===== src/rtl/serial_adder.sv =====
// Bit-serial adder: one full-add stage per clock, LSB first, with a registered
// carry. Three-state controller (IDLE -> RUN for WIDTH cycles -> DONE).
module serial_adder #(
  parameter int WIDTH = 8
) (
  input  logic             clk,
  input  logic             rst,
  input  logic             start,
  input  logic [WIDTH-1:0] a,
  input  logic [WIDTH-1:0] b,
  input  logic             cin,
  output logic             busy,
  output logic             done,
  output logic [WIDTH-1:0] sum,
  output logic             cout
);

  localparam int CW = $clog2(WIDTH + 1);

  typedef enum logic [1:0] {
    IDLE = 2'd0,
    RUN  = 2'd1,
    DONE = 2'd2
  } state_t;

  state_t           state;
  state_t           next_state;
  logic             load;
  logic             step;
  logic             last_bit;

  logic [WIDTH-1:0] a_sr;
  logic [WIDTH-1:0] b_sr;
  logic [WIDTH-1:0] sum_sr;
  logic             carry;
  logic [CW-1:0]    cnt;

  logic             s_bit;
  logic             c_bit;

  // Single full-add stage on the operand LSBs and the registered carry.
  always_comb begin
    s_bit = a_sr[0] ^ b_sr[0] ^ carry;
    c_bit = (a_sr[0] & b_sr[0]) | (b_sr[0] & carry) | (carry & a_sr[0]);
  end

  assign last_bit = (cnt == CW'(WIDTH - 1));

  // State register.
  always_ff @(posedge clk) begin
    if (rst) begin
      state <= IDLE;
    end else begin
      state <= next_state;
    end
  end

  // Next-state decode and datapath control strobes.
  always_comb begin
    next_state = state;
    load       = 1'b0;
    step       = 1'b0;
    unique case (state)
      IDLE: begin
        if (start) begin
          load       = 1'b1;
          next_state = RUN;
        end
      end
      RUN: begin
        step = 1'b1;
        if (last_bit) begin
          next_state = DONE;
        end
      end
      DONE: begin
        if (start) begin
          load       = 1'b1;
          next_state = RUN;
        end else begin
          next_state = IDLE;
        end
      end
      default: begin
        next_state = IDLE;
      end
    endcase
  end

  // Operand/result shift registers, carry register and bit counter.
  always_ff @(posedge clk) begin
    if (rst) begin
      a_sr   <= '0;
      b_sr   <= '0;
      sum_sr <= '0;
      carry  <= 1'b0;
      cnt    <= '0;
    end else if (load) begin
      a_sr  <= a;
      b_sr  <= b;
      carry <= cin;
      cnt   <= '0;
    end else if (step) begin
      a_sr   <= {1'b0, a_sr[WIDTH-1:1]};
      b_sr   <= {1'b0, b_sr[WIDTH-1:1]};
      sum_sr <= {s_bit, sum_sr[WIDTH-1:1]};
      carry  <= c_bit;
      cnt    <= cnt + CW'(1);
    end
  end

  // The carry register holds the final carry-out once RUN has finished.
  assign busy = (state == RUN);
  assign done = (state == DONE);
  assign sum  = sum_sr;
  assign cout = carry;

endmodule


===== config.mk =====
export PLATFORM = asap7
export DESIGN_NAME = serial_adder
export DESIGN_NICKNAME = d
export VERILOG_FILES = /design/src/rtl/serial_adder.sv
export SDC_FILE = /design/constraint.sdc
export NUM_CORES = 1
export LEC_CHECK = 0
export BUFFER_PORTS_ARGS = -buffer_cell BUFx2_ASAP7_75t_R
export CAP_MARGIN = 20
export CORE_ASPECT_RATIO = 0.5
export CORE_UTILIZATION = 39
export CORNER = TC
export CTS_BUF_LIST = BUFx8_ASAP7_75t_R
export CTS_CLUSTER_DIAMETER = 30
export DETAILED_ROUTE_END_ITERATION = 7
export GPL_ROUTABILITY_DRIVEN = 1
export SLEW_MARGIN = 20
export SYNTH_ARGS = -nofsm -noshare
export SYNTH_HDL_FRONTEND = slang
export SYNTH_SLANG_ARGS = --single-unit

===== constraint.sdc =====
# times in ps, capacitances in fF
create_clock -name clk -period 305 [get_ports clk]
set_input_delay 45.75 -clock clk [delete_from_list [all_inputs] [get_ports clk]]
set_output_delay 45.75 -clock clk [all_outputs]
set_load 1 [all_outputs]

==> metrics.csv, run 1 <==
metric;value;unit
max_cap_viol_count;0;
postLayoutCoreUtil;48.9;%
initialDrtViolationCount;48;
die_h;7.14;microns
worstPathMaxFanout;18;
gp_congestion;0.495;
timing_worst_setup_path_type;flop to output port;
vias;1459;
grt_usage;5.45;%
clk_latency;46;ps
hold_class;input pin to flop;
holdBufCountCts;0;
skew;2.06;ps
areaGrowthSynthToFinish;17.6;%
drc;0;
cts-root-buf;BUFx8;
synth.most_common_cell;DFFHQNx1;
portBuffers;30;
synth_seq_area_share;43.8;%
holdWs;19.5;ps
viasPerCell;6.48;
tightest_slew;68.3;ps
start_util;41.6;%
crit_arrival;231;ps
netlist_instances;158;
final-setup-viol-count;0;
synth.distinct_cells;23;
drive_gt1_share;37.0;%
die_area;87.7;sq um
p_per_area;11800;mW/mm^2
required;259;ps
max_freq;3610;MHz
ys.flop_type;DFFHQNx1;
die_w;12.3;microns
status;complete, no violations;
grt_setup_unrepaired;no;
dr.pass1.iters;2;
nets;211;
cts_tree;built;
hold_viol_final;0;
clock_sinks;31;
cts.repair.resized;0;
grt_max_degree;23;
clkTransAtPathRegs;13;ps
wire_per_inst;1.60;microns
syn_avg_cell_area;0.130;sq um
overflow;0;
antennaDiodeCount;0;
max_stage_delay;71;ps
critPathSlowestCell;DFFHQNx1;
wl_m3;157;microns
place_hpwl;258;microns
ant_nets;0;
top_level_ports;31;
drt-total-wl;359;microns
h-tree-depth;2;
end_kind;output port;
netlist.area_leader.share;43.8;%
core_area;49.6;sq um
synthTopCellsByArea;DFFHQNx1 44%, NAND2x1 7.6%, AND2x2 5.9%, AO32x1 5.7%, AO21x1 5.1%;
syn_nets;179;
slew_violations;0;
critPathLaunchType;flop;
yosys-top-cells-count;31 x DFFHQNx1, 20 x INVx1, 18 x NAND2x1;
period_minus_slack;277;ps
cts_setup_buffers;1;
synth.largest_area_cell;DFFHQNx1;
setup_ws;28.2;ps
ys_ff_latch;31;
relSlewSlack;78.7;%
finalCritPeriodShare;90.8;%
crit_chain;INVx2, NAND2x2, INVx4, BUFx2;
syn_area;20.6;sq um
cts_buffers;5;
leakage;20.3;nW
grt_pass1_vias;1477;
yosysWarnings;1;
fin_tns_setup;0;ps
ys_async_sr_fraction;0;%
ir_worst_vdd;0.00455;V
rows;18;
clockBufferDepth;2;
wl_m4;30;microns
dp_slack;45.1;ps
grt_pass1_wl;619;microns
m2Wirelength;156;microns
-- cell usage in the layout (no fill, tap or decap) --
master    count
NOR2x1        1
XOR2x2        1
AND3x1        7
OA211x2       8
BUFx2        30
AND2x2       14
NAND2x2       1
FAx1          1
BUFx3         4
AO221x1       3
OR3x1         3
AOI21x1       5
INVx1        21
AO21x1       12
INVx2         2
AO32x1       10
OAI21x1       4
DFFHQNx1     31
INVx4         1
NAND2x1      18
BUFx8         5
OR4x1         3
OA21x2        4
-- metrics by stage --
step / std cells / power (mW) / instance area [sq um]
6_report: 225 / 0.286 / 24.2
5_1_grt: 225 / 0.295 / 24.2
4_1_cts: 225 / 0.288 / 24.2
3_5_place_dp: 218 / 0.194 / 23.2
3_3_place_gp: 218 / 0.194 / 23.2
2_1_floorplan: 158 / 0.184 / 20.6
-- critical path: cells and delay by family (launching register included) --
kind	cells	cell delay, ps
DFF	1	71
buffers and inverters	3	86
and+or+nand+nor	1	25
-- power by group --
group          leakage [nW]  internal, mW  total (mW)  switching, mW
Combinational          12.1        0.0255      0.0507         0.0251
Sequential             6.96         0.134       0.140        0.00582
Clock                  1.22        0.0562      0.0956         0.0394
-- registers in the layout, summed over array words and instances (netlist names) --
signal / count
state: 2
cout: 1
cnt: 4
b_sr: 8
sum: 8
a_sr: 8
-- final timing paths --
path	start	endpoint	slack [ps]	cells past startpoint
worst max register to register	state[0]$_SDFFE_PP0P_	cnt[0]$_SDFFE_PP0P_	46	6
worst min-delay path	rst	b_sr[7]$_SDFFE_PP0P_	20	2
worst min register to register	a_sr[1]$_SDFFE_PP0P_	a_sr[1]$_SDFFE_PP0P_	54	1
worst max-delay path	state[0]$_SDFFE_PP0P_	busy	28	4
-- cell families (layout without fill, tap and decap cells) --
family | count (synthesis) | after routing | share of synthesized area (%)
AO/OA/AOI/OAI | 46 | 46 | 24.5
adder cells (fa/ha/maj) | 1 | 1 | 0.990
flip-flops | 31 | 31 | 43.8
buffers and inverters | 32 | 63 | 9.48
AND/OR/NAND/NOR | 47 | 47 | 20.4
XOR/XNOR | 1 | 1 | 0.778
-- routing by layer --
| metal | GRT usage, % | share of wire [%] | vias to the layer above |
|---|---|---|---|
| M2 | 12.3 | 43 | 786 |
| M5 | 1.94 | 3.9 | 0 |
| M3 | 9.99 | 44 | 58 |
| M7 | 0 | 0 | - |
| M4 | 2.56 | 8.4 | 18 |
| M1 | - | - | 597 |
| M6 | 0 | 0 | 0 |
-- area by class of cell --
type,count,area (sq um)
Fill cell,281,25.4
Multi-Input combinational cell,95,9.62
Sequential cell,31,9.04
Timing Repair Buffer,34,2.54
Inverter,23,1.08
Tap cell,36,1.05
Clock buffer,5,0.875
Clock inverter,1,0.0437
Note: power is estimated with default switching activity, not from simulation.
==> run 2, diff against run 1 <==
- PLACE_DENSITY: default -> 0.61
==> run 2 against run 1 <==
Design area up 0.42%; via count shrank 0.96%; maximum frequency is essentially flat; setup slack better by 0.20 ps; sequential share of layout area down 0.16 points; first-iteration DRC count down 21%; clock power up 4.4%; hold slack got worse by 0.73 ps; critical path type unchanged; largest power group unchanged; critical path depth unchanged; total power increased by 1.3%; final cell count grew 0.89%; sequential power about the same.
==> metrics.csv, run 2 (synthesized netlist as in run 1, its figures left out) <==
metric;value;unit
status;complete, no violations;
num-fill-cells;294;
p_per_area;11900;mW/mm^2
hold_viol_final;0;
die_w;12.3;microns
final_cell_mix;31 x DFFHQNx1, 30 x BUFx2, 22 x INVx1, 18 x NAND2x1, 14 x AND2x2;
fin_tns_setup;0;ps
finalNonFillerCells;227;
slew_violations;0;
cp_num_cells;4;
tightest_slew;67.1;ps
required;259;ps
initialDrtViolationCount;38;
crit_start;state[0]$_SDFFE_PP0P_;
grt_pass1_vias;1498;
multiInputGateArea;9.62;sq um
crit_arrival;231;ps
top_level_ports;31;
end_kind;output port;
cts_buffers;5;
gp_congestion;0.493;
max_freq;3610;MHz
die_area;87.7;sq um
drc;0;
worstPathMaxFanout;18;
timing_worst_setup_path_type;flop to output port;
die_h;7.14;microns
crit_family;buffers and inverters;
portBuffers;30;
grt_max_degree;23;
clkTransAtPathRegs;13;ps
core_area;49.6;sq um
ir_worst_vdd;0.00386;V
dp_slack;45.7;ps
holdPathStages;2;
vias;1445;
overflow;0;
areaGrowthSynthToFinish;18.1;%
hold_class;input pin to flop;
drive_gt1_share;37.2;%
grt_setup_unrepaired;no;
clock_sinks;31;
final_common_cell;DFFHQNx1;
ant_nets;0;
crit_buf_inv;3;
critPathSlowestCell;DFFHQNx1;
clockBufferDepth;2;
relSlewSlack;79.0;%
nets;211;
place_hpwl;262;microns
crit_chain;INVx2, NAND2x2, INVx4, BUFx2;
h-tree-depth;2;
max_cap_viol_count;0;
dp.cells;218;
grt_usage;5.62;%
finalCritPeriodShare;90.7;%
worstReg2RegStart;state[0]$_SDFFE_PP0P_;
leakage;20.4;nW
setup_ws;28.4;ps
cts_tree;built;
wire_per_inst;1.58;microns
cts-root-buf;BUFx8;
period_minus_slack;277;ps
critPathLaunchType;flop;
drt-total-wl;358;microns
clk_latency;47;ps
grt_pass1_wl;619;microns
skew;1.93;ps
final-setup-viol-count;0;
antennaDiodeCount;0;
viasPerCell;6.37;
seq_area;9.04;sq um
rows;18;
hold_start;rst;
max_stage_delay;72;ps
start_util;41.6;%
dr.pass1.iters;4;
rr_worst_depth;6;
[run 2: changes by cell type in the layout (fill, tap and decap cells not counted)]
cell / previous run / this run
INVx1: 21 / 22
INVx2: 2 / 3
[run 2: power by group]
part / switching (mW) / leakage (nW) / internal, mW
logic: 0.0249 / 12.1 / 0.0255
registers: 0.00587 / 6.96 / 0.134
clock network: 0.0422 / 1.30 / 0.0576
[run 2: layer usage]
metal	global-route usage (%)	wire (microns)	up-vias	part of all wire (%)
M1	-	-	599	-
M4	2.47	29	21	8.1
M6	0	0	0	0
M3	9.92	153	61	43
M2	12.6	154	764	43
M5	2.79	21	0	5.9
M7	0	0	-	0
[run 2: timing repair]
item                                    4_1_cts  5_1_grt
gates resized for setup                       0        0
endpoints found under the setup margin        1        0
setup buffers                                 1        0
hold buffers                                  0        0
[run 2: cell type report]
| class | instances | share of cell area, % |
|---|---|---|
| Clock inverter | 3 | 0.599 |
| Multi-Input combinational cell | 95 | 39.5 |
| Timing Repair Buffer | 34 | 10.4 |
| Clock buffer | 5 | 3.59 |
| Inverter | 23 | 4.43 |
| Tap cell | 36 | 4.31 |
| Sequential cell | 31 | 37.1 |
[run 2: through the flow]
stage	total power, mW	utilization [%]	area [sq um]	hold slack [ps]
finish	0.290	49.1	24.3	18.8
CTS	0.292	49.1	24.3	18.0
detailed placement	0.194	46.9	23.2	54.3
global placement	0.194	46.9	23.2	53.3
floorplan	0.184	-	20.6	40.5
global route	0.300	49.1	24.3	18.6
[run 2: path summary, 6_finish.rpt]
path	endpoint	slack, ps
setup reg to reg	cnt[0]$_SDFFE_PP0P_	46
setup / recovery	busy	28
hold reg to reg	a_sr[1]$_SDFFE_PP0P_	54
hold / removal	b_sr[7]$_SDFFE_PP0P_	19
[run 2: worst register-to-register path: cells and delay by family, from the launching register on]
family | cells | stage delay [ps]
buf+inv | 3 | 101
compound gates | 2 | 51
flops | 1 | 72
simple gates | 1 | 24
==> run 3, diff against run 2 <==
- CORE_ASPECT_RATIO: 0.5 -> default
- CORE_UTILIZATION: 39 -> 61
- PLACE_DENSITY: 0.61 -> 0.88
==> run 3 against run 2 <==
Hold slack better by 0.36 ps; register-to-register slack gained 8 ps; flip-flop and latch count is the same; sequential share of layout area fell by 0.11 points; clock power fell by 4.5%; final cell count grew 1.8%; design area is 0.30% higher; count of clock-buffer cells in the layout stayed put; core utilization is 25 points higher; critical path depth stayed put; global-route usage increased by 2.3 points; non-clock buffer count did not move.
==> metrics.csv, run 3 (synthesized netlist as in run 1, its figures left out) <==
metric;value;unit
status;complete, no violations;
fin_tns_setup;0;ps
viasPerCell;6.39;
hold_viol_final;0;
critPathSlowestCell;DFFHQNx1;
ant_nets;0;
max_stage_delay;71;ps
tightest_slew;88.9;ps
setup_ws;28.2;ps
initialDrtViolationCount;35;
p_per_area;11700;mW/mm^2
m2Wirelength;127;microns
drc;0;
final-setup-viol-count;0;
core_area;32.8;sq um
hold_class;input pin to flop;
portBuffers;30;
grt_setup_unrepaired;no;
antennaDiodeCount;0;
intPower;0.216;mW
end_kind;output port;
switching_power;0.0709;mW
top_level_ports;31;
final_common_cell;DFFHQNx1;
max_cap_viol_count;0;
crit_arrival;231;ps
final_cell_mix;31 x DFFHQNx1, 30 x BUFx2, 21 x INVx1, 18 x NAND2x1, 14 x AND2x2;
areaGrowthSynthToFinish;18.5;%
clock_sinks;31;
dr.pass1.iters;4;
grt_pass1_vias;1481;
vias;1476;
dp.cells;224;
holdBufCountCts;0;
relSlewSlack;72.2;%
worstPathMaxFanout;18;
p_clk_share;33.2;%
critPathLaunchType;flop;
place_hpwl;259;microns
h-tree-depth;2;
die_area;61.0;sq um
grt_max_degree;20;
drive_gt1_share;37.0;%
finalNonFillerCells;231;
leakage;20.3;nW
holdWs;19.2;ps
wire_per_inst;1.57;microns
skew;1.67;ps
clk_latency;46;ps
rows;21;
p_sw_share;24.7;%
pwr-share-seq;48.9;%
cts-root-buf;BUFx8;
cts_tree;built;
timing_worst_setup_path_type;flop to output port;
power_frac_comb;17.9;%
ir_worst_vdd;0.00848;V
cts_buffers;5;
required;259;ps
grt_pass1_wl;607;microns
grt_usage;7.89;%
wl_m4;37;microns
dp_slack;46.0;ps
slew_violations;0;
clkTransAtPathRegs;13;ps
cts.repair.resized;0;
crit_chain;INVx2, NAND2x2, INVx4, BUFx2;
die_h;7.81;microns
die_w;7.81;microns
overflow;0;
gp_congestion;0.475;
crit_family;buffers and inverters;
drt-total-wl;363;microns
wl_m3;181;microns
finalCritPeriodShare;90.7;%
start_util;62.9;%
clockBufferDepth;2;
crit_buf_inv;3;
nets;211;
cts_setup_buffers;1;
max_freq;3610;MHz
period_minus_slack;277;ps
-- run 3: cell types whose count changed in the layout (fill, tap and decap cells not counted), sizes merged --
cell	change
INV	-2
-- run 3: through the flow --
step	power, mW	util (%)	instance area, sq um
2_1_floorplan	0.184	-	20.6
3_3_place_gp	0.193	71.5	23.4
3_5_place_dp	0.194	71.5	23.4
4_1_cts	0.288	74.5	24.4
5_1_grt	0.293	74.5	24.4
6_report	0.287	74.5	24.4
-- run 3: worst paths after layout --
kind	from	to	slack, ps	depth (start not counted)
hold / removal	rst	b_sr[7]$_SDFFE_PP0P_	19	2
setup reg to reg	state[0]$_SDFFE_PP0P_	b_sr[3]$_SDFFE_PP0P_	54	6
hold reg to reg	a_sr[1]$_SDFFE_PP0P_	a_sr[1]$_SDFFE_PP0P_	53	1
setup / recovery	state[0]$_SDFFE_PP0P_	busy	28	4
-- run 3: worst register-to-register path: cells and delay by family, from the launching register on --
family          cells  stage delay [ps]
compound gates      1               13
buf+inv             3              104
flops               1               69
simple gates        2               53
-- run 3: final cells by class --
type,instances,area (sq um)
repair buffers,34,2.54
clock inverters,1,0.0437
inverters,23,1.08
multi-input cells,95,9.62
clock buffers,5,0.875
flip-flops and latches,31,9.04
fillers,173,8.34
well taps,42,1.22
-- run 3: power by group through the flow --
stage	clock network, mW	registers (mW)	logic [mW]
finish	0.0953	0.140	0.0513
global route	0.0988	0.141	0.0539
floorplan	0	0.143	0.0416
global placement	0	0.143	0.0497
CTS	0.0958	0.140	0.0513
detailed placement	0	0.144	0.0506
-- run 3: per-layer routing --
metal / share of wire [%] / track usage [%] / vias to the layer above
M5: 4.4 / 3.39 / 0
M4: 10 / 4.38 / 25
M7: 0 / 0 / -
M3: 50 / 15.3 / 86
M6: 0 / 0 / 0
M1: - / - / 597
M2: 35 / 15.9 / 768
